This run uses the IHP SG13G2 PDK with a modified .lib file. The gates' delay, capacitance and power values were changed, so the results differ from those of the original IHP SG13G2. The other PDK files (.lef, .gds, wire RC) are unchanged.

===== config.mk =====
export PLATFORM = ihp-sg13g2
export DESIGN_NAME = muldiv_unit
export DESIGN_NICKNAME = d
export VERILOG_FILES = /design/src/rtl/muldiv_pkg.sv /design/src/rtl/muldiv_datapath.sv /design/src/rtl/muldiv_unit.sv
export SDC_FILE = /design/constraint.sdc
export NUM_CORES = 1
export LEC_CHECK = 0
export BUFFER_PORTS_ARGS = -buffer_cell sg13g2_buf_2
export CAP_MARGIN = 25
export CORE_UTILIZATION = 60
export CTS_BUF_LIST = sg13g2_buf_4 sg13g2_buf_8 sg13g2_buf_16
export CTS_CLUSTER_SIZE = 7
export DETAILED_ROUTE_END_ITERATION = 8
export LIB_FILES = /design/modified/sg13g2_stdcell_typ_1p20V_25C.lib
export PLACE_DENSITY = 0.82
export SYNTH_ARGS = -nofsm -noshare
export SYNTH_HDL_FRONTEND = slang
export SYNTH_SLANG_ARGS = --single-unit

===== constraint.sdc =====
create_clock -name clk_cpu -period 10.36 [get_ports clk_cpu]
set_clock_uncertainty 0.05 [all_clocks]
set_input_delay 0.518 -clock clk_cpu [delete_from_list [all_inputs] [get_ports clk_cpu]]
set_output_delay 0.518 -clock clk_cpu [all_outputs]
set_load 0.02 [all_outputs]

===== src/rtl/muldiv_pkg.sv =====
// Shared types and constants for the iterative multiply/divide unit.
// Optional signed support is selected with the MULDIV_SIGNED_EN macro
// (see muldiv_unit.sv).
package muldiv_pkg;

  // Operand/result width; only 32 is supported.
  localparam int XLEN     = 32;
  // Iteration counter width, log2(XLEN).
  localparam int CNT_W    = 5;
  // Bit range of one architectural word.
  localparam int WORD_MSB = XLEN - 1;
  localparam int WORD_LSB = 0;
  // Bytes per architectural word.
  localparam int B_WORD   = XLEN / 8;

  typedef logic [WORD_MSB:WORD_LSB] word_t;
  typedef logic [2*XLEN-1:0]        dword_t;

  // Operation encodings as driven on op.
  typedef enum logic [1:0] {
    MD_MULT  = 2'b00,
    MD_MULTU = 2'b01,
    MD_DIV   = 2'b10,
    MD_DIVU  = 2'b11
  } md_op_e;

  // Sequencer states.
  typedef enum logic [1:0] {
    S_IDLE = 2'b00,
    S_ITER = 2'b01,
    S_FIX  = 2'b10
  } md_state_e;

  // Two's-complement negate a word when neg is set.
  function automatic word_t neg_if(input word_t v, input logic neg);
    return neg ? (~v + word_t'(1)) : v;
  endfunction

endpackage


===== src/rtl/muldiv_datapath.sv =====
// 64-bit accumulator/remainder register and the radix-2 iteration step.
// Multiply: shift-add, product builds up in acc (multiplier starts in the
// low half and is shifted out as product bits shift in).
// Divide: restoring division, remainder in the high half and quotient
// bits shifting into the low half.
module muldiv_datapath
  import muldiv_pkg::*;
(
  input  logic   clk_cpu,
  input  logic   reset,
  input  logic   load_i,    // capture operand magnitudes, clear accumulator
  input  logic   step_i,    // perform one iteration
  input  logic   is_div_i,  // 1: restoring-divide step, 0: shift-add step
  input  word_t  a_i,       // multiplier / dividend magnitude
  input  word_t  b_i,       // multiplicand / divisor magnitude
  output dword_t acc_o
);

  dword_t        acc_q, acc_d;
  word_t         b_q, b_d;
  logic [XLEN:0]   mul_sum;   // high half plus optional multiplicand, with carry
  logic [XLEN:0]   rem_sh;    // remainder shifted left with next dividend bit
  logic [XLEN+1:0] rem_diff;  // trial subtraction, MSB is the borrow
  logic            rem_ge;

  // Next accumulator value for load, iterate or hold.
  always_comb begin
    // NOTE: every signal assigned in this block gets a default first, so no
    // path leaves it unassigned and no latch is inferred.
    acc_d    = acc_q;
    b_d      = b_q;
    mul_sum  = {1'b0, acc_q[2*XLEN-1:XLEN]} + (acc_q[0] ? {1'b0, b_q} : '0);
    rem_sh   = acc_q[2*XLEN-1:XLEN-1];
    rem_diff = {1'b0, rem_sh} - {2'b00, b_q};
    rem_ge   = ~rem_diff[XLEN+1];

    if (load_i) begin
      acc_d = {word_t'(0), a_i};
      b_d   = b_i;
    end else if (step_i) begin
      if (is_div_i) begin
        // A remainder that cannot take the divisor is below it, so it fits
        // in XLEN bits and dropping rem_sh's top bit loses nothing.
        acc_d = rem_ge ? {rem_diff[XLEN-1:0], acc_q[XLEN-2:0], 1'b1}
                       : {rem_sh[XLEN-1:0],   acc_q[XLEN-2:0], 1'b0};
      end else begin
        acc_d = {mul_sum, acc_q[XLEN-1:1]};
      end
    end
  end

  // Accumulator and operand registers.
  always_ff @(posedge clk_cpu or posedge reset) begin
    // NOTE: sequential state is updated with non-blocking assignments so all
    // registers sample their inputs from before the clock edge.
    if (reset) begin
      acc_q <= '0;
      b_q   <= '0;
    end else begin
      acc_q <= acc_d;
      b_q   <= b_d;
    end
  end

  assign acc_o = acc_q;

endmodule


===== src/rtl/muldiv_unit.sv =====
// Iterative 32-bit multiply/divide unit with architectural HI/LO.
// IDLE accepts start (or MTHI/MTLO writes), ITER runs 32 radix-2 steps,
// FIX applies sign correction and writes HI/LO with a one-cycle done.
// Define MULDIV_SIGNED_EN to build signed MULT/DIV (op[0]=0); without it
// every operation is unsigned and the sign logic is not built.
module muldiv_unit
  import muldiv_pkg::*;
(
  input  logic        clk_cpu,
  input  logic        reset,
  input  logic        start,
  input  logic [1:0]  op,
  input  logic [31:0] src_a,
  input  logic [31:0] src_b,
  input  logic        mthi_en,
  input  logic        mtlo_en,
  output logic        busy,
  output logic        done,
  output logic [31:0] hi,
  output logic [31:0] lo
);

  md_state_e        state_q, state_d;
  logic [CNT_W-1:0] cnt_q, cnt_d;
  word_t            hi_q, hi_d;
  word_t            lo_q, lo_d;
  logic             done_q, done_d;
  logic             is_div_q, is_div_d;
  logic             b_zero_q, b_zero_d;

  logic             dp_load;
  logic             dp_step;
  word_t            a_mag;
  word_t            b_mag;
  dword_t           acc;
  dword_t           mul_res;
  word_t            quot;
  word_t            rem;

`ifdef MULDIV_SIGNED_EN
  logic             signed_op;
  logic             neg_q, neg_d;        // operand signs differ
  logic             sign_a_q, sign_a_d;  // dividend sign, for the remainder

  assign signed_op = ~op[0];
`else
  logic             unused_op0;

  assign unused_op0 = op[0];
`endif

  muldiv_datapath u_datapath (
    .clk_cpu  (clk_cpu),
    .reset    (reset),
    .load_i   (dp_load),
    .step_i   (dp_step),
    .is_div_i (is_div_q),
    .a_i      (a_mag),
    .b_i      (b_mag),
    .acc_o    (acc)
  );

  // Sequencer next state, operand capture, result fix-up and HI/LO writes.
  always_comb begin
    state_d  = state_q;
    cnt_d    = cnt_q;
    hi_d     = hi_q;
    lo_d     = lo_q;
    done_d   = 1'b0;
    is_div_d = is_div_q;
    b_zero_d = b_zero_q;
    dp_load  = 1'b0;
    dp_step  = 1'b0;
    a_mag    = src_a;
    b_mag    = src_b;
    mul_res  = acc;
    quot     = acc[XLEN-1:0];
    rem      = acc[2*XLEN-1:XLEN];
`ifdef MULDIV_SIGNED_EN
    neg_d    = neg_q;
    sign_a_d = sign_a_q;
    a_mag    = neg_if(src_a, signed_op & src_a[XLEN-1]);
    b_mag    = neg_if(src_b, signed_op & src_b[XLEN-1]);
    mul_res  = neg_q ? (~acc + dword_t'(1)) : acc;
    quot     = neg_if(acc[XLEN-1:0], neg_q);
    // Remainder takes the dividend's sign; for a zero divisor the magnitude
    // is |src_a|, so this restores src_a itself.
    rem      = neg_if(acc[2*XLEN-1:XLEN], sign_a_q);
`endif

    unique case (state_q)
      S_IDLE: begin
        if (start) begin
          // Start wins over any MTHI/MTLO in the same cycle.
          dp_load  = 1'b1;
          cnt_d    = '0;
          is_div_d = op[1];
          b_zero_d = (src_b == '0);
`ifdef MULDIV_SIGNED_EN
          neg_d    = signed_op & (src_a[XLEN-1] ^ src_b[XLEN-1]);
          sign_a_d = signed_op & src_a[XLEN-1];
`endif
          state_d  = S_ITER;
        end else begin
          if (mthi_en) hi_d = src_a;
          if (mtlo_en) lo_d = src_a;
        end
      end

      S_ITER: begin
        dp_step = 1'b1;
        cnt_d   = cnt_q + 1'b1;
        if (cnt_q == '1) state_d = S_FIX;
      end

      S_FIX: begin
        if (is_div_q) begin
          // Divide by zero returns all ones; the restoring steps already
          // leave the dividend as the remainder.
          lo_d = b_zero_q ? '1 : quot;
          hi_d = rem;
        end else begin
          {hi_d, lo_d} = mul_res;
        end
        done_d  = 1'b1;
        state_d = S_IDLE;
      end

      default: state_d = S_IDLE;
    endcase
  end

  // Sequencer and architectural registers.
  always_ff @(posedge clk_cpu or posedge reset) begin
    if (reset) begin
      state_q  <= S_IDLE;
      cnt_q    <= '0;
      hi_q     <= '0;
      lo_q     <= '0;
      done_q   <= 1'b0;
      is_div_q <= 1'b0;
      b_zero_q <= 1'b0;
    end else begin
      state_q  <= state_d;
      cnt_q    <= cnt_d;
      hi_q     <= hi_d;
      lo_q     <= lo_d;
      done_q   <= done_d;
      is_div_q <= is_div_d;
      b_zero_q <= b_zero_d;
    end
  end

`ifdef MULDIV_SIGNED_EN
  // Sign flags captured at start.
  always_ff @(posedge clk_cpu or posedge reset) begin
    if (reset) begin
      neg_q    <= 1'b0;
      sign_a_q <= 1'b0;
    end else begin
      neg_q    <= neg_d;
      sign_a_q <= sign_a_d;
    end
  end
`endif

  assign busy = (state_q != S_IDLE);
  assign done = done_q;
  assign hi   = hi_q;
  assign lo   = lo_q;

endmodule


===== ihp-sg13g2_excerpts/config.mk =====
# Some lines of ihp-sg13g2/config.mk
# The design's config.mk overrides what is set with ?=.
export DONT_USE_CELLS += \
sg13g2_lgcp_1 \
sg13g2_sighold \
sg13g2_slgcp_1 \
sg13g2_dfrbp_2
export IO_PLACER_V ?= Metal2
export IO_PLACER_H ?= Metal3
export CORE_MARGIN ?= 17.5
export PLACE_DENSITY ?= 0.65
export MIN_ROUTING_LAYER    ?= Metal2
export MAX_ROUTING_LAYER    ?= Metal5

===== ihp-sg13g2_excerpts/tech.lef =====
# Some lines of ihp-sg13g2/lef/sg13g2_tech.lef
LAYER Metal1
  TYPE ROUTING ;
  DIRECTION HORIZONTAL ;
  PITCH 0.42 ;
  WIDTH 0.16 ;
END Metal1
LAYER Metal2
  TYPE ROUTING ;
  DIRECTION VERTICAL ;
  PITCH 0.48 ;
  WIDTH 0.20 ;
END Metal2
LAYER Metal3
  TYPE ROUTING ;
  DIRECTION HORIZONTAL ;
  PITCH 0.42 ;
  WIDTH 0.20 ;
END Metal3
LAYER Metal4
  TYPE ROUTING ;
  DIRECTION VERTICAL ;
  PITCH 0.48 ;
  WIDTH 0.20 ;
END Metal4
LAYER Metal5
  TYPE ROUTING ;
  DIRECTION HORIZONTAL ;
  PITCH 0.42 ;
  WIDTH 0.20 ;
END Metal5
# Some lines of ihp-sg13g2/lef/sg13g2_stdcell.lef
SITE CoreSite
  CLASS CORE ;
  SIZE 0.48 BY 3.78 ;
END CoreSite

===== ihp-sg13g2_excerpts/setRC.tcl =====
# Some lines of ihp-sg13g2/setRC.tcl
# Resistance in kohm and capacitance in pF, per um of wire. Final timing uses extracted values instead.
set_layer_rc -layer Metal2 -resistance 2.53519E-03 -capacitance 1.69121E-04
set_layer_rc -layer Metal3 -resistance 1.54329E-03 -capacitance 1.82832E-04
set_layer_rc -layer Metal4 -resistance 6.31424E-04 -capacitance 1.66454E-04
set_layer_rc -layer Metal5 -resistance 6.84051E-04 -capacitance 8.57431E-05
set_wire_rc -signal -resistance 2.07259E-03 -capacitance 1.73072E-04
set_wire_rc -clock -resistance 2.48603E-03 -capacitance 1.44812E-04

===== ihp-sg13g2_excerpts/modified/cells.lib =====
/* modified .lib: these are not the original PDK's values */
/* Excerpt of the modified library that the flow read. It holds, for a selection of cell families,
   the type with the most total area after synthesis (run 1). Some cells of the worst setup path
   after layout (run 1) are included. Some of that path's arcs have their delay table, with only the
   index points near the path's slews and loads. Of an arc's conditions, only those that set its
   delay on the path are kept. Further tables are examples, with their first few index points only.
   Everything else is left out. */
/* /design/modified/sg13g2_stdcell_typ_1p20V_25C.lib (modified) */
library (sg13g2_stdcell_typ_1p20V_25C) {
  delay_model : table_lookup;
  capacitive_load_unit (1,pf);
  leakage_power_unit : "1pW";
  time_unit : "1ns";
  voltage_unit : "1V";
  nom_voltage : 1.2;
  power_lut_template (POWER_7x7ds1) {
    variable_1 : input_transition_time;
    variable_2 : total_output_net_capacitance;
  }
  lu_table_template (TIMING_DELAY_7x7ds1) {
    variable_1 : input_net_transition;
    variable_2 : total_output_net_capacitance;
  }
  power_lut_template (passive_POWER_7x1ds1) {
    variable_1 : input_transition_time;
  }
  cell (sg13g2_a21oi_1) {
    area : 9.072;
    cell_leakage_power : 112.187;
    pin (Y) {
      direction : "output";
      function : "!((A1*A2)+B1)";
    }
    pin (A1) {
      direction : "input";
      capacitance : 0.00349615;
    }
    pin (A2) {
      direction : "input";
      capacitance : 0.00353741;
    }
    pin (B1) {
      direction : "input";
      capacitance : 0.00333882;
    }
  }
  cell (sg13g2_a221oi_1) {
    area : 14.5152;
    pin (Y) {
      direction : "output";
      function : "!((A1*A2)+(B1*B2)+C1)";
      timing () {
        related_pin : "B1";
        timing_sense : negative_unate;
        timing_type : combinational;
        when : "(A1 * !A2 * B2 * !C1)";
        cell_rise (TIMING_DELAY_7x7ds1) {
          index_1 ("0.0966, 0.174, 0.3294");
          index_2 ("0.0234, 0.039, 0.0648");
          values ( \
            "0.550856, 0.784332, 1.16927", \
            "0.59474, 0.828803, 1.21434", \
            "0.679853, 0.918718, 1.30563" \
          );
        }
      }
    }
    pin (A1) {
      direction : "input";
      capacitance : 0.0034412;
    }
    pin (A2) {
      direction : "input";
      capacitance : 0.00348287;
    }
    pin (B1) {
      direction : "input";
      capacitance : 0.00339245;
    }
    pin (B2) {
      direction : "input";
      capacitance : 0.00350388;
    }
    pin (C1) {
      direction : "input";
      capacitance : 0.00331284;
    }
  }
  cell (sg13g2_and2_1) {
    area : 9.072;
    cell_leakage_power : 176.141;
    pin (X) {
      direction : "output";
      function : "(A*B)";
      timing () {
        related_pin : "A";
        timing_sense : positive_unate;
        timing_type : combinational;
        cell_rise (TIMING_DELAY_7x7ds1) {
          index_1 ("0.0186, 0.0966");
          index_2 ("0.001, 0.0234");
          values ( \
            "0.0662975, 0.135082", \
            "0.0984872, 0.168245" \
          );
        }
      }
    }
    pin (A) {
      direction : "input";
      capacitance : 0.0020849;
    }
    pin (B) {
      direction : "input";
      capacitance : 0.00207962;
    }
  }
  cell (sg13g2_buf_1) {
    area : 7.2576;
    cell_leakage_power : 79.4282;
    pin (X) {
      direction : "output";
      function : "A";
      timing () {
        related_pin : "A";
        timing_sense : positive_unate;
        timing_type : combinational;
        cell_fall (TIMING_DELAY_7x7ds1) {
          index_1 ("0.0186, 0.0966, 0.174, 0.3294, 0.6408");
          index_2 ("0.0234, 0.039, 0.0648");
          values ( \
            "0.16831, 0.222727, 0.312262", \
            "0.221732, 0.276253, 0.365859", \
            "0.255004, 0.309694, 0.399539", \
            "0.303559, 0.358101, 0.448046", \
            "0.370144, 0.424741, 0.514472" \
          );
        }
      }
    }
    pin (A) {
      direction : "input";
      capacitance : 0.00239919;
    }
  }
  cell (sg13g2_dfrbpq_1) {
    area : 48.9888;
    cell_leakage_power : 791.3;
    pin (Q) {
      direction : "output";
      function : "IQ";
      timing () {
        related_pin : "CLK";
        timing_sense : non_unate;
        timing_type : rising_edge;
        cell_fall (TIMING_DELAY_7x7ds1) {
          index_1 ("0.0186, 0.0966");
          index_2 ("0.001, 0.0234");
          values ( \
            "0.171256, 0.232121", \
            "0.213002, 0.274007" \
          );
        }
      }
    }
    pin (CLK) {
      direction : "input";
      capacitance : 0.00243732;
      internal_power () {
        rise_power (passive_POWER_7x1ds1) {
          index_1 ("0.0186, 0.0966, 0.174");
          values ( \
            "0.019111, 0.0184427, 0.0184883" \
          );
        }
      }
    }
    pin (D) {
      direction : "input";
      capacitance : 0.00124927;
    }
    pin (RESET_B) {
      direction : "input";
      capacitance : 0.00447626;
    }
    ff (IQ,IQN) {
      clear : "RESET_B'";
      clocked_on : "CLK";
      next_state : "D";
    }
  }
  cell (sg13g2_inv_1) {
    area : 5.4432;
    cell_leakage_power : 59.853;
    pin (Y) {
      direction : "output";
      function : "!(A)";
      timing () {
        related_pin : "A";
        timing_sense : negative_unate;
        timing_type : combinational;
        cell_rise (TIMING_DELAY_7x7ds1) {
          index_1 ("0.0186, 0.0966");
          index_2 ("0.001, 0.0234");
          values ( \
            "0.0271454, 0.112064", \
            "0.0525801, 0.16814" \
          );
        }
      }
    }
    pin (A) {
      direction : "input";
      capacitance : 0.00326889;
    }
  }
  cell (sg13g2_mux2_1) {
    area : 18.144;
    cell_leakage_power : 226.632;
    pin (X) {
      direction : "output";
      function : "(!S*A0)+(S*A1)";
      timing () {
        related_pin : "A0";
        timing_sense : positive_unate;
        timing_type : combinational;
        cell_rise (TIMING_DELAY_7x7ds1) {
          index_1 ("0.0186, 0.0966");
          index_2 ("0.001, 0.0234, 0.039");
          values ( \
            "0.0824283, 0.156109, 0.202423", \
            "0.119481, 0.193509, 0.239924" \
          );
        }
      }
    }
    pin (A0) {
      direction : "input";
      capacitance : 0.00308641;
    }
    pin (A1) {
      direction : "input";
      capacitance : 0.00320192;
    }
    pin (S) {
      direction : "input";
      capacitance : 0.00560584;
    }
  }
  cell (sg13g2_nand2_1) {
    area : 7.2576;
    cell_leakage_power : 73.121;
    pin (Y) {
      direction : "output";
      function : "!(A*B)";
      timing () {
        related_pin : "A";
        timing_sense : negative_unate;
        timing_type : combinational;
        cell_rise (TIMING_DELAY_7x7ds1) {
          index_1 ("0.174, 0.3294, 0.6408");
          index_2 ("0.001, 0.0234, 0.039");
          values ( \
            "0.0736838, 0.222099, 0.29027", \
            "0.0915755, 0.293332, 0.378919", \
            "0.111888, 0.396753, 0.51223" \
          );
        }
      }
      internal_power () {
        related_pin : "B";
        rise_power (POWER_7x7ds1) {
          index_1 ("0.0186, 0.0966");
          index_2 ("0.001, 0.0234");
          values ( \
            "0.00178388, 0.0019188", \
            "0.00164437, 0.00179431" \
          );
        }
      }
    }
    pin (A) {
      direction : "input";
      capacitance : 0.0026262;
    }
    pin (B) {
      direction : "input";
      capacitance : 0.00271009;
    }
  }
  cell (sg13g2_nor2_1) {
    area : 7.2576;
    cell_leakage_power : 109.459;
    pin (Y) {
      direction : "output";
      function : "!(A+B)";
    }
    pin (A) {
      direction : "input";
      capacitance : 0.00301027;
    }
    pin (B) {
      direction : "input";
      capacitance : 0.00288987;
    }
  }
  cell (sg13g2_nor4_2) {
    area : 21.7728;
    pin (Y) {
      direction : "output";
      function : "!(A+B+C+D)";
      timing () {
        related_pin : "D";
        timing_sense : negative_unate;
        timing_type : combinational;
        cell_fall (TIMING_DELAY_7x7ds1) {
          index_1 ("0.174, 0.3294");
          index_2 ("0.001, 0.0468");
          values ( \
            "0.104357, 0.276572", \
            "0.130236, 0.368438" \
          );
        }
      }
    }
    pin (A) {
      direction : "input";
      capacitance : 0.00570129;
    }
    pin (B) {
      direction : "input";
      capacitance : 0.00565999;
    }
    pin (C) {
      direction : "input";
      capacitance : 0.00561534;
    }
    pin (D) {
      direction : "input";
      capacitance : 0.00547863;
    }
  }
  cell (sg13g2_o21ai_1) {
    area : 9.072;
    cell_leakage_power : 93.7136;
    pin (Y) {
      direction : "output";
      function : "!((A1+A2)*B1)";
      timing () {
        related_pin : "A2";
        timing_sense : negative_unate;
        timing_type : combinational;
        cell_fall (TIMING_DELAY_7x7ds1) {
          index_1 ("0.0186, 0.0966, 0.174");
          index_2 ("0.001, 0.0234");
          values ( \
            "0.0452208, 0.153724", \
            "0.0719504, 0.194052", \
            "0.086562, 0.2273" \
          );
        }
      }
      internal_power () {
        related_pin : "B1";
        rise_power (POWER_7x7ds1) {
          index_1 ("0.0186, 0.0966, 0.174");
          index_2 ("0.001, 0.0234, 0.039");
          values ( \
            "0.0029517, 0.0038468, 0.00383351", \
            "0.00268439, 0.00343542, 0.00350335", \
            "0.00294282, 0.0031833, 0.00342096" \
          );
        }
      }
    }
    pin (A1) {
      direction : "input";
      capacitance : 0.00323669;
    }
    pin (A2) {
      direction : "input";
      capacitance : 0.00320698;
    }
    pin (B1) {
      direction : "input";
      capacitance : 0.00308124;
    }
  }
  cell (sg13g2_or2_1) {
    area : 9.072;
    cell_leakage_power : 151.661;
    pin (X) {
      direction : "output";
      function : "(A+B)";
    }
    pin (A) {
      direction : "input";
      capacitance : 0.00227125;
    }
    pin (B) {
      direction : "input";
      capacitance : 0.00211335;
    }
  }
  cell (sg13g2_or4_2) {
    area : 16.3296;
    pin (X) {
      direction : "output";
      function : "(A+B+C+D)";
      timing () {
        related_pin : "B";
        timing_sense : positive_unate;
        timing_type : combinational;
        cell_rise (TIMING_DELAY_7x7ds1) {
          index_1 ("0.3294, 0.6408");
          index_2 ("0.001, 0.0468");
          values ( \
            "0.285467, 0.401527", \
            "0.38224, 0.510378" \
          );
        }
      }
    }
    pin (A) {
      direction : "input";
      capacitance : 0.00236249;
    }
    pin (B) {
      direction : "input";
      capacitance : 0.00229552;
    }
    pin (C) {
      direction : "input";
      capacitance : 0.00226642;
    }
    pin (D) {
      direction : "input";
      capacitance : 0.00218782;
    }
  }
  cell (sg13g2_xnor2_1) {
    area : 14.5152;
    cell_leakage_power : 297.994;
    pin (Y) {
      direction : "output";
      function : "!(A^B)";
    }
    pin (A) {
      direction : "input";
      capacitance : 0.00522826;
    }
    pin (B) {
      direction : "input";
      capacitance : 0.00473213;
    }
  }
  cell (sg13g2_xor2_1) {
    area : 14.5152;
    pin (X) {
      direction : "output";
      function : "(A^B)";
      timing () {
        related_pin : "B";
        timing_sense : positive_unate;
        timing_type : combinational;
        when : "!A";
        cell_rise (TIMING_DELAY_7x7ds1) {
          index_1 ("0.0966, 0.174");
          index_2 ("0.001, 0.0234, 0.039");
          values ( \
            "0.172005, 0.383674, 0.528864", \
            "0.206498, 0.41829, 0.563462" \
          );
        }
      }
    }
    pin (A) {
      direction : "input";
      capacitance : 0.0053431;
    }
    pin (B) {
      direction : "input";
      capacitance : 0.00477612;
    }
  }
}

Results with the modified .lib:
Word level (Yosys, flattened, before mapping) --
Cells that the tools add are included.
Word-level totals: bits in registers 170, input bits 71, word-level logic and storage cells 53
Operators by class: $add $sub $neg 3, eq/ne operators 8, muxes and demuxes 22, reductions and logical operators 11
Operators with widths (count):
- $mux W64 | 4
- $mux W32 | 7
- $pmux W32 S2 | 2
- $sub A33 B32 Y34 | 1
- $add A32 B33 Y33 | 1
- $logic_not A32 Y1 | 1
- $ne A2 B2 Y1 const B | 5
- $pmux W5 S2 | 1
- $reduce_bool A2 Y1 | 4
- $reduce_and A2 Y1 | 3
- $reduce_and A3 Y1 | 2
- $add A5 B1 Y5 const B | 1
- $eq A5 B5 Y1 const B | 1
- $mux W5 | 1
- $mux W1 | 4
- $mux W2 | 2
- $pmux W2 S2 | 1
- $eq A2 B1 Y1 const B | 1
- $eq A2 B2 Y1 const B | 1
- $logic_not A2 Y1 | 1

Logic depth before layout (Yosys ltp) --
Gate-level depths: netlist (run 1).
depth in word-level cells 5, gate-level depth with buffers 20, gate-level depth less buffers 17

Hierarchy --
Synthesis (run 1) repeated with hierarchy kept, for this count alone.
Unflattened totals: cells, all modules 1636, area total of the unflattened synthesis 23007.7 µm²
Modules (own cells, without submodules):
- muldiv_datapath | times used 1, cells each 1293, area an instance 16179.6 µm², sequential area each 4702.9 µm²
- muldiv_unit | times used 1, cells each 343, area an instance 6828.1 µm², sequential area each 3625.2 µm²

Least setup slack after synthesis (run 1) --
No wires, ideal clock.
path kind register -> register, start reg u_datapath.b_q[9], end reg u_datapath.acc_q[61] (netlist: u_datapath.acc_o[61]), setup time 136 ps, arrival time 4101 ps, required time 10174 ps, slack 6073 ps, stages on the path, launching flop included 20, cells stage by stage dfrbpq_1 -> buf_1 -> and3_1 -> nor4_1 -> and3_1 -> a22oi_1 -> nand3_1 -> a221oi_1 -> a21o_2 -> nand2_2 -> a221oi_1 -> nor2_2 -> a221oi_1 -> a221oi_1 -> buf_2 -> o21ai_1 -> nand4_1 -> nor4_1 -> nor4_1 -> or2_1
On the way: word-level cells in the longest chain between the ends 5
Ends and longest elaborated chain:
- start, declared | RTL line muldiv_datapath.sv:20 | word_t b_q, b_d;
- start signal, assigned | RTL line muldiv_datapath.sv:58 | b_q <= '0;
- start signal, assigned | RTL line muldiv_datapath.sv:61 | b_q <= b_d;
- $mux W32 or $sub A33 B32 Y34 (tied branches) | RTL line muldiv_datapath.sv:32, muldiv_datapath.sv:34
- $add A32 B33 Y33 or $mux W64 (tied branches) | RTL line muldiv_datapath.sv:32, muldiv_datapath.sv:44
- $mux W64 (*) | RTL line muldiv_datapath.sv:41 | if (is_div_i) begin
- $mux W64 (*) | RTL line muldiv_datapath.sv:40 | end else if (step_i) begin
- $mux W64 (*) | RTL line muldiv_datapath.sv:37 | if (load_i) begin
- end signal, assigned | RTL line muldiv_datapath.sv:57 | acc_q <= '0;
- end signal, assigned | RTL line muldiv_datapath.sv:60 | acc_q <= acc_d;
- end, declared | RTL line muldiv_datapath.sv:19 | dword_t acc_q, acc_d;
Mark *: on every way between the ends. The rest lies on a longest branch, timed or not. The select of a mux whose other input is x is not followed. A chain may end at the register's enable or synchronous reset.

Worst setup path after layout (run 1) --
start reg u_datapath.acc_q[43] (netlist: u_datapath.acc_o[43]), end reg u_datapath.acc_q[48] (netlist: u_datapath.acc_o[48])
On the way: word-level cells in the longest chain between the ends 5
Ends and longest elaborated chain:
- $sub A33 B32 Y34 | RTL line muldiv_datapath.sv:34 | rem_diff = {1'b0, rem_sh} - {2'b00, b_q};
- $mux W64 | RTL line muldiv_datapath.sv:44 | acc_d = rem_ge ? {rem_diff[XLEN-1:0], acc_q[XLEN-2:0], 1'b1}
- $mux W64 (*) | RTL line muldiv_datapath.sv:41
- $mux W64 (*) | RTL line muldiv_datapath.sv:40
- $mux W64 (*) | RTL line muldiv_datapath.sv:37
Marked as above.

Use of the excerpt's cells after synthesis (run 1) --
Cells by type:
- dfrbpq_1 | count 170, area of all instances 8328.1 µm²
- nand2_1 | count 240, area of all instances 1741.8 µm²
- o21ai_1 | count 187, area of all instances 1696.5 µm²
- a21oi_1 | count 130, area of all instances 1179.4 µm²
- xnor2_1 | count 77, area of all instances 1117.7 µm²
- nor2_1 | count 123, area of all instances 892.7 µm²
- mux2_1 | count 49, area of all instances 889.1 µm²
- buf_1 | count 90, area of all instances 653.2 µm²
- xor2_1 | count 41, area of all instances 595.1 µm²
- and2_1 | count 35, area of all instances 317.5 µm²
- a221oi_1 | count 18, area of all instances 261.3 µm²
- inv_1 | count 35, area of all instances 190.5 µm²
- or2_1 | count 17, area of all instances 154.2 µm²
- nor4_2 | count 2, area of all instances 43.5 µm²
- or4_2 | count 1, area of all instances 16.3 µm²
- types not in the excerpt (23) | count 343, area of all instances 3869.1 µm²
- all cells | count 1558, area of all instances 21945.9 µm²

Cell delays on the worst setup path of the routed design (run 1) --
With extracted wires. A load is pins plus wire; the timer also models wire resistance, so a delay can differ from the table's value at that load.
Launch: path kind register -> register, clock arrival at the launching flip-flop 0.6357 ns
Arc by arc:
- dfrbpq_1 | pins CLK -> Q, transitions rise -> fall, wire delay to the input 0.0000 ns, slew at the input 0.0436 ns, fanout 2, output load 0.0115 pF, arc delay 0.2131 ns, output arrival 0.8488 ns
- buf_1 | pins A -> X, transitions fall -> fall, wire delay to the input 0.0001 ns, slew at the input 0.0485 ns, fanout 8, output load 0.0396 pF, arc delay 0.2449 ns, output arrival 1.0938 ns
- nor2b_1 | pins A -> Y, transitions fall -> rise, wire delay to the input 0.0008 ns, slew at the input 0.1989 ns, fanout 1, output load 0.0093 pF, arc delay 0.2398 ns, output arrival 1.3344 ns
- nor4_2 | pins D -> Y, transitions rise -> fall, wire delay to the input 0.0001 ns, slew at the input 0.2063 ns, fanout 2, output load 0.0113 pF, arc delay 0.1515 ns, output arrival 1.4860 ns
- a221oi_1 | pins B1 -> Y, transitions fall -> rise, wire delay to the input 0.0001 ns, slew at the input 0.1169 ns, fanout 4, output load 0.0239 pF, arc delay 0.5692 ns, output arrival 2.0554 ns
- nand3_1 | pins C -> Y, transitions rise -> fall, wire delay to the input 0.0006 ns, slew at the input 0.5933 ns, fanout 1, output load 0.0061 pF, arc delay 0.2679 ns, output arrival 2.3238 ns
- a221oi_1 | pins B2 -> Y, transitions fall -> rise, wire delay to the input 0.0001 ns, slew at the input 0.1730 ns, fanout 4, output load 0.0184 pF, arc delay 0.5373 ns, output arrival 2.8611 ns
- or4_1 | pins C -> X, transitions rise -> rise, wire delay to the input 0.0003 ns, slew at the input 0.4930 ns, fanout 1, output load 0.0065 pF, arc delay 0.3036 ns, output arrival 3.1650 ns
- a22oi_1 | pins B2 -> Y, transitions rise -> fall, wire delay to the input 0.0001 ns, slew at the input 0.0709 ns, fanout 4, output load 0.0181 pF, arc delay 0.2222 ns, output arrival 3.3873 ns
- o21ai_1 | pins B1 -> Y, transitions fall -> rise, wire delay to the input 0.0004 ns, slew at the input 0.2402 ns, fanout 2, output load 0.0130 pF, arc delay 0.1658 ns, output arrival 3.5534 ns
- a21oi_2 | pins A1 -> Y, transitions rise -> fall, wire delay to the input 0.0001 ns, slew at the input 0.1927 ns, fanout 4, output load 0.0193 pF, arc delay 0.2330 ns, output arrival 3.7866 ns
- a221oi_1 | pins B2 -> Y, transitions fall -> rise, wire delay to the input 0.0002 ns, slew at the input 0.1663 ns, fanout 3, output load 0.0134 pF, arc delay 0.4554 ns, output arrival 4.2422 ns
- or4_2 | pins B -> X, transitions rise -> rise, wire delay to the input 0.0001 ns, slew at the input 0.4060 ns, fanout 2, output load 0.0084 pF, arc delay 0.3286 ns, output arrival 4.5709 ns
- nand4_1 | pins A -> Y, transitions rise -> fall, wire delay to the input 0.0001 ns, slew at the input 0.0651 ns, fanout 2, output load 0.0131 pF, arc delay 0.2332 ns, output arrival 4.8042 ns
- a21o_1 | pins A2 -> X, transitions fall -> fall, wire delay to the input 0.0001 ns, slew at the input 0.2439 ns, fanout 8, output load 0.0382 pF, arc delay 0.4573 ns, output arrival 5.2617 ns
- buf_1 | pins A -> X, transitions fall -> fall, wire delay to the input 0.0002 ns, slew at the input 0.2197 ns, fanout 7, output load 0.0313 pF, arc delay 0.2966 ns, output arrival 5.5585 ns
- buf_1 | pins A -> X, transitions fall -> fall, wire delay to the input 0.0005 ns, slew at the input 0.1623 ns, fanout 8, output load 0.0418 pF, arc delay 0.3136 ns, output arrival 5.8726 ns
- buf_1 | pins A -> X, transitions fall -> fall, wire delay to the input 0.0012 ns, slew at the input 0.2106 ns, fanout 8, output load 0.0419 pF, arc delay 0.3304 ns, output arrival 6.2041 ns
- nand2_1 | pins A -> Y, transitions fall -> rise, wire delay to the input 0.0005 ns, slew at the input 0.2117 ns, fanout 1, output load 0.0074 pF, arc delay 0.1241 ns, output arrival 6.3287 ns
- xor2_1 | pins B -> X, transitions rise -> rise, wire delay to the input 0.0001 ns, slew at the input 0.0978 ns, fanout 1, output load 0.0047 pF, arc delay 0.2074 ns, output arrival 6.5362 ns
- o21ai_1 | pins A2 -> Y, transitions rise -> fall, wire delay to the input 0.0000 ns, slew at the input 0.1479 ns, fanout 1, output load 0.0015 pF, arc delay 0.0845 ns, output arrival 6.6206 ns
End of the path: arrival time 6.6206 ns, required time 10.8016 ns, slack 4.1809 ns

Results with the modified .lib:
==> implementation parameters, run 1 <==
Parameter                              Value

Status
  Run status ... finished with violations
  Violated checks ... fanout limit

Routing
  Routed wl Metal4 ... 2.36 mm
  Routed wire length on Metal3 ... 21.8 mm
  Post-detailed-routing wire length ... 47.2 mm
  Count of nets left with antenna violations after detail routing ... 0
  Detailed-route vias per instance ... 6.58
  Vias post-DR ... 11.7k
  Total iterations of the first detailed-routing run ... 5
  Wire length the detailed router placed on Metal2 ... 23.0 mm
  Iter 0 DRT Violations ... 787
  Remaining design rule violation count ... 0
  Detailed-route wire length per cell ... 26.6 µm

Yosys
  Top flip-flop cell by instance count after synthesis ... dfrbpq_1
  Net count after synthesis ... 1629
  Netlist area before placement ... 21900 µm²
  Basic-gate share of the synthesized area counting and, or, nand and nor cells ... 23.1%
  Post-synth top area cell ... dfrbpq_1
  Total number of yosys warnings ... 1
  Proportion of synthesized area in mux cells ... 4.14%
  Most numerous cell types in the synthesized netlist ... nand2_1 (240), o21ai_1 (187), dfrbpq_1 (170), a21oi_1 (130), nor2_1 (123)
  Gate count after technology mapping ... 1558
  Post-synthesis compound-gate area fraction ... 19.1%
  Flop and latch count out of synthesis ... 170
  XOR/XNOR Fraction of Synth Area ... 7.80%
  Distinct cells, synth ... 38
  Mean instance size in the synthesized netlist ... 14.1 µm²
  Main combinational cell family by area after synthesis ... simple AND/OR/NAND/NOR gates
  Cell types occupying the most area after synthesis ... dfrbpq_1 (38%), nand2_1 (7.9%), o21ai_1 (7.7%)
  Share of synthesized area occupied by flip-flops and latches ... 37.9%
  Top-area cell type share of the netlist area ... 37.9%
  Most repeated cell in the gate-level netlist after synthesis ... nand2_1

GRT
  First-pass GRT wire length ... 73.6 mm
  Overall track demand over capacity in global routing ... 11.9%
  Global-route congestion overflow total ... 0
  Initial antenna violation count ... 0
  Number of global-route vias before repair ... 11.3k
  Pin count of the biggest net entering global routing ... 17

Hold path
  Hold crit path type ... in2reg
  Startpoint of the lowest-slack hold path ... src_b[26]

Placement
  GPL Wtd Cong ... 0.524
  Number of port buffers ... 135
  Total half-perimeter wirelength after legalization and detailed placement ... 37.3 mm
  Cell count after placement ... 1714

Layout
  Filler Cell Count ... 1756
  Number of diodes ... 0
  P&R area growth vs syn ... 11.2%
  Final core utilization ... 67.8%
  Share of layout cells above drive strength 1 ... 11.8%
  Final nets ... 1836
  Final instance count without filler cells ... 1773

Worst setup path
  Setup crit start kind ... flop
  Category of the most critical setup path ... reg2reg
  Critical path required time ... 10.80 ns
  Crit. End Element ... flop
  Origin of the worst setup path ... u_datapath.acc_o[43]
  Data arrival time of the critical path ... 6.62 ns
  Top fanout value on the critical path ... 8
  Startpoint of the worst-slack reg-to-reg timing path ... u_datapath.acc_o[43]

CTS
  Number of setup buffers added after CTS ... 0
  Count of cells resized by post-cts repair ... 0
  Number of buffers inserted for hold repair after clock tree synthesis ... 0
  TritonCTS Buffers ... 49
  Clock latency on the worst-skew pair ... 0.65 ns
  CTS tree ... done
  Maximum level of the CTS H-tree ... 5
  Buffer levels on the longest clock path ... 3
  Clock root cell ... buf_8
  Num Clock Sinks ... 170
  Worst-path clk slew ... 0.05 ns

Floorplan
  Core area ... 36000 µm²
  Die outline height ... 226 µm
  Cell Rows ... 50
  Die span in x ... 226 µm
  Die Footprint ... 51200 µm²
  Starting Density ... 60.9%
  IO Count ... 137
  Tap cells ... 0

Timing
  Clock period minus final worst setup slack ... 6.18 ns
  Share of the clock period used by the worst path ... 59.6%
  Number of hold-slack violations in the final timing report ... 0
  Final setup violating endpoints ... 0
  Unrepaired setup endpoints after global routing ... no
  Final setup TNS ... 0 ns
  Transition time at the pin with the least slew margin ... 0.785 ns
  Timing-limited maximum frequency ... 162 MHz
  Pins over their fanout limit ... 1
  Tightest slew margin relative to the limit ... 68.7%
  Final number of max-transition violations ... 0

Power
  Worst supply voltage drop on vdd ... 0.00631 V
  Leakage Power ... 768 nW
  Total power ... 5.73 mW
  Cell Pwr Density ... 235 nW/µm²

Run
  Max-capacitance violation count ... 0
==> metal layers <==
layer / GRT usage, % / up-vias / share of wire [%]
Metal1: - / 5877 / -
Metal5: 0 / - / 0.036
Metal4: 0.299 / 4 / 5.0
Metal2: 28.7 / 5355 / 49
Metal3: 19.7 / 438 / 46
==> report_power, final <==
part / switching (mW) / internal, mW
sequential: 0.215 / 2.37
combinational: 1.16 / 1.16
clock: 0.218 / 0.605
total: 1.59 / 4.14
==> worst paths after layout <==
path                                   endpoint  cells past startpoint  slack, ns
setup / recovery           u_datapath.acc_o[48]                     20       4.18
hold / removal               u_datapath.b_q[26]                      3       0.05
setup reg to reg           u_datapath.acc_o[48]                     20       4.18
hold reg to reg                           lo[8]                      2       0.28
max in group asynchronous                 hi[4]                      8       7.71
min in group asynchronous  u_datapath.acc_o[58]                      2       0.31
==> critical path, cell delays in order, from the launching register on <==
cell	delay (ns)
dfrbpq_1	0.21
buf_1	0.24
nor2b_1	0.24
nor4_2	0.15
a221oi_1	0.57
nand3_1	0.27
a221oi_1	0.54
or4_1	0.30
a22oi_1	0.22
o21ai_1	0.17
a21oi_2	0.23
a221oi_1	0.46
or4_2	0.33
nand4_1	0.23
a21o_1	0.46
buf_1	0.30
buf_1	0.31
buf_1	0.33
nand2_1	0.12
xor2_1	0.21
o21ai_1	0.08
==> cells in the final DEF (no fill, tap or decap), types with 57 or more instances in the layout <==
cell and n:
a21oi_1 130, a22oi_1 76, buf_1 161, buf_2 135, dfrbpq_1 170, nand2_1 240
nand2b_1 57, nor2_1 123, o21ai_1 187, xnor2_1 77
==> layout make-up <==
type	instances	area [µm²]	share of cell area, %
clock buffer	49	1500	6.16
clock inverter	10	54.4	0.223
sequential	170	8330	34.1
timing repair buffer	296	2390	9.80
multi-input combinational	1205	11900	48.7
inverter	43	249	1.02
==> sequential cells by signal, indices dropped and copies added (netlist names) <==
| register | flops |
|---|---|
| u_datapath.acc_o | 64 |
| hi | 32 |
| lo | 32 |
| u_datapath.b_q | 32 |
| cnt_q | 5 |
| state_q | 2 |
| b_zero_q | 1 |
| done | 1 |
| is_div_q | 1 |
==> logic make-up after synthesis <==
| logic type | Yosys count |
|---|---|
| flops | 170 |
| xor+xnor | 118 |
| simple gates | 608 |
| compound gates | 429 |
| buf+inv | 183 |
| mux | 50 |
==> metrics by stage <==
| stage | setup WS, ns | hold WS, ns | cell area (µm²) |
|---|---|---|---|
| finish | 4.18 | 0.0547 | 24400 |
| detailed placement | 4.41 | 0.271 | 22900 |
| global placement | 4.50 | 0.265 | 22900 |
| global route | 3.73 | 0.0232 | 24400 |
| CTS | 4.34 | 0.0319 | 24400 |
| floorplan | 6.07 | 0.267 | 21900 |
Note: power is estimated with default switching activity, not from simulation.
==> inputs of run 2 (changes only) <==
--- a/config.mk
+++ b/config.mk
@@ -5,14 +5,15 @@
 export SDC_FILE = /design/constraint.sdc
 export NUM_CORES = 1
 export LEC_CHECK = 0
+export ABC_AREA = 1
 export BUFFER_PORTS_ARGS = -buffer_cell sg13g2_buf_2
 export CAP_MARGIN = 25
-export CORE_UTILIZATION = 60
+export CORE_UTILIZATION = 54
 export CTS_BUF_LIST = sg13g2_buf_4 sg13g2_buf_8 sg13g2_buf_16
 export CTS_CLUSTER_SIZE = 7
 export DETAILED_ROUTE_END_ITERATION = 8
 export LIB_FILES = /design/modified/sg13g2_stdcell_typ_1p20V_25C.lib
-export PLACE_DENSITY = 0.82
+export PLACE_DENSITY = 0.78
 export SYNTH_ARGS = -nofsm -noshare
 export SYNTH_HDL_FRONTEND = slang
 export SYNTH_SLANG_ARGS = --single-unit
==> constraint.sdc (replaced) <==
create_clock -name clk_cpu -period 5.1 [get_ports clk_cpu]
set_clock_uncertainty 0.05 [all_clocks]
set_input_delay 0.255 -clock clk_cpu [delete_from_list [all_inputs] [get_ports clk_cpu]]
set_output_delay 0.255 -clock clk_cpu [all_outputs]
set_load 0.02 [all_outputs]
Results with the modified .lib:
==> implementation parameters, run 2 <==
Parameter                              Value

Status
  Run status ... finished with violations
  Violated checks ... fanout limit

Hold path
  Startpoint of the lowest-slack hold path ... start
  Hold crit path type ... in2reg

Routing
  Post-detailed-routing wire length ... 48.8 mm
  Vias post-DR ... 11.7k
  Iter 0 DRT Violations ... 773
  Total iterations of the first detailed-routing run ... 5
  Detailed-route wire length per cell ... 25.6 µm
  Count of nets left with antenna violations after detail routing ... 0
  Detailed-route vias per instance ... 6.15
  Remaining design rule violation count ... 0

Power
  Total power ... 11.1 mW
  Leakage Power ... 816 nW
  Worst supply voltage drop on vdd ... 0.00836 V
  Cell Pwr Density ... 440 nW/µm²

Worst setup path
  Critical path required time ... 5.56 ns
  Top cell by count, worst path ... buf_1
  Highest cell delay on the worst timing path ... 0.29 ns
  Startpoint of the worst-slack reg-to-reg timing path ... u_datapath.b_q[0]
  Slowest stage cell, crit path ... dfrbpq_1
  Crit. End Element ... flop
  Origin of the worst setup path ... u_datapath.b_q[0]
  Top fanout value on the critical path ... 5
  Setup crit start kind ... flop
  Data arrival time of the critical path ... 5.51 ns
  Category of the most critical setup path ... reg2reg

CTS
  Num Clock Sinks ... 170
  Worst-path clk slew ... 0.05 ns
  Buffer levels on the longest clock path ... 3
  TritonCTS Buffers ... 49
  Maximum level of the CTS H-tree ... 5
  CTS tree ... done
  Clock latency on the worst-skew pair ... 0.65 ns
  Clock root cell ... buf_8

Placement
  DP Worst Slack ... 0.218 ns
  Number of port buffers ... 135
  Cell area after placement ... 22000 µm²
  Total half-perimeter wirelength after legalization and detailed placement ... 37.2 mm
  GPL Wtd Cong ... 0.520

Layout
  Most common cell after layout, fill and taps aside ... nand2_1
  P&R area growth vs syn ... 19.9%
  Max reg flops ... 64
  Final core utilization ... 66.4%
  Share of layout cells above drive strength 1 ... 15.4%
  Number of diodes ... 0
  Post-route cell area ... 25100 µm²
  Highest-count cells in the layout ignoring fill and taps ... nand2_1 (331), o21ai_1 (222), dfrbpq_1 (166)
  Final nets ... 1968

Floorplan
  Die outline height ... 232 µm
  Core area ... 37800 µm²
  Tap cells ... 0
  Starting Density ... 55.4%
  Die span in x ... 232 µm
  Cell Rows ... 51
  IO Count ... 137
  Die Footprint ... 53800 µm²

Timing
  PnR worst setup slack ... 0.0523 ns
  Share of the clock period used by the worst path ... 99.0%
  Tightest slew margin relative to the limit ... 62.8%
  Final number of max-transition violations ... 0
  Timing-limited maximum frequency ... 198 MHz
  Final setup violating endpoints ... 0
  Clock period minus final worst setup slack ... 5.05 ns
  Transition time at the pin with the least slew margin ... 0.933 ns
  Number of hold-slack violations in the final timing report ... 0
  Worst-case hold slack ... 0.191 ns
  Pins over their fanout limit ... 1

GRT
  Initial antenna violation count ... 0
  Number of global-route vias before repair ... 11.2k
  Global-route congestion overflow total ... 0
  Overall track demand over capacity in global routing ... 11.6%
  Pin count of the biggest net entering global routing ... 17
  First-pass GRT wire length ... 74.3 mm

Yosys
  Mean instance size in the synthesized netlist ... 13.5 µm²
  Most repeated cell in the gate-level netlist after synthesis ... nand2_1
  Post-synth top area cell ... dfrbpq_1
  Cell types occupying the most area after synthesis ... dfrbpq_1 (40%), nand2_1 (12%), o21ai_1 (9.6%)
  Total number of yosys warnings ... 1
  Distinct cells, synth ... 33
  Top-area cell type share of the netlist area ... 39.7%
  Top flip-flop cell by instance count after synthesis ... dfrbpq_1
  Netlist area before placement ... 21000 µm²
  Most numerous cell types in the synthesized netlist ... nand2_1 (339), o21ai_1 (222), dfrbpq_1 (170), inv_1 (148), nand3_1 (136)
  Flop and latch count out of synthesis ... 170
  Share of synthesized area occupied by flip-flops and latches ... 39.7%
  Gate count after technology mapping ... 1548
  Net count after synthesis ... 1619

Run
  Max-capacitance violation count ... 0
-- run 2: metal layers --
| layer | vias up | track usage, % | wire length, µm |
|---|---|---|---|
| Metal1 | 5915 | - | - |
| Metal2 | 5302 | 29.5 | 25000 |
| Metal3 | 481 | 17.8 | 20700 |
| Metal4 | 10 | 0.420 | 3050 |
| Metal5 | - | 0 | 38 |
-- run 2: cells by family (layout without fill, tap and decap cells) --
family,after synthesis,in the layout,synth area share [%]
buf+inv,235,592,9.49
xor+xnor,20,20,1.39
simple gates,734,734,29.1
compound gates,321,321,14.4
mux,68,68,5.89
flops,170,170,39.7
-- run 2: worst paths after layout --
| path | endpoint | slack, ns | cells after the start |
|---|---|---|---|
| max | u_datapath.acc_o[37] | 0.05 | 34 |
| min reg2reg | lo[7] | 0.30 | 1 |
| min in group asynchronous | hi[21] | 0.55 | 3 |
| max in group asynchronous | hi[9] | 2.73 | 7 |
| min | u_datapath.b_q[31] | 0.19 | 4 |
| max reg2reg | u_datapath.acc_o[37] | 0.05 | 34 |
-- run 2: area by class of cell --
class                      instances  area (µm²)
clock buffer                      49        1500
multi-input combinational       1143       10700
fill                            1872       12700
inverter                         162         927
clock inverter                    10        54.4
sequential                       170        8340
timing repair buffer             371        3630
-- run 2: through the flow --
stage | std cells | setup TNS, ns
after floorplan | 1548 | 0
after global placement | 1736 | 0
after detailed placement | 1736 | 0
after CTS | 1861 | 0
after global routing | 1905 | -0.436
final | 1905 | 0
-- run 2: report_power, final --
| group | internal, mW | total (mW) | switching (mW) |
|---|---|---|---|
| Combinational | 1.98 | 4.29 | 2.31 |
| Sequential | 4.76 | 5.11 | 0.343 |
| Clock | 1.23 | 1.67 | 0.445 |
| Total | 7.97 | 11.1 | 3.09 |
-- run 2: what timing repair did --
item / 4_1_cts / 5_1_grt
hold buffers: 66 / 0
resized for setup: 0 / 30
setup endpoints to repair: 0 / 33
setup buffers: 0 / 44
hold endpoints to repair: 106 / 0
-- run 2: critical path: cells and delay by family, from the launching register on --
kind            cells  cell delay (ns)
flops               1             0.29
buf+inv            24             2.92
simple gates        5             0.75
compound gates      5             0.91
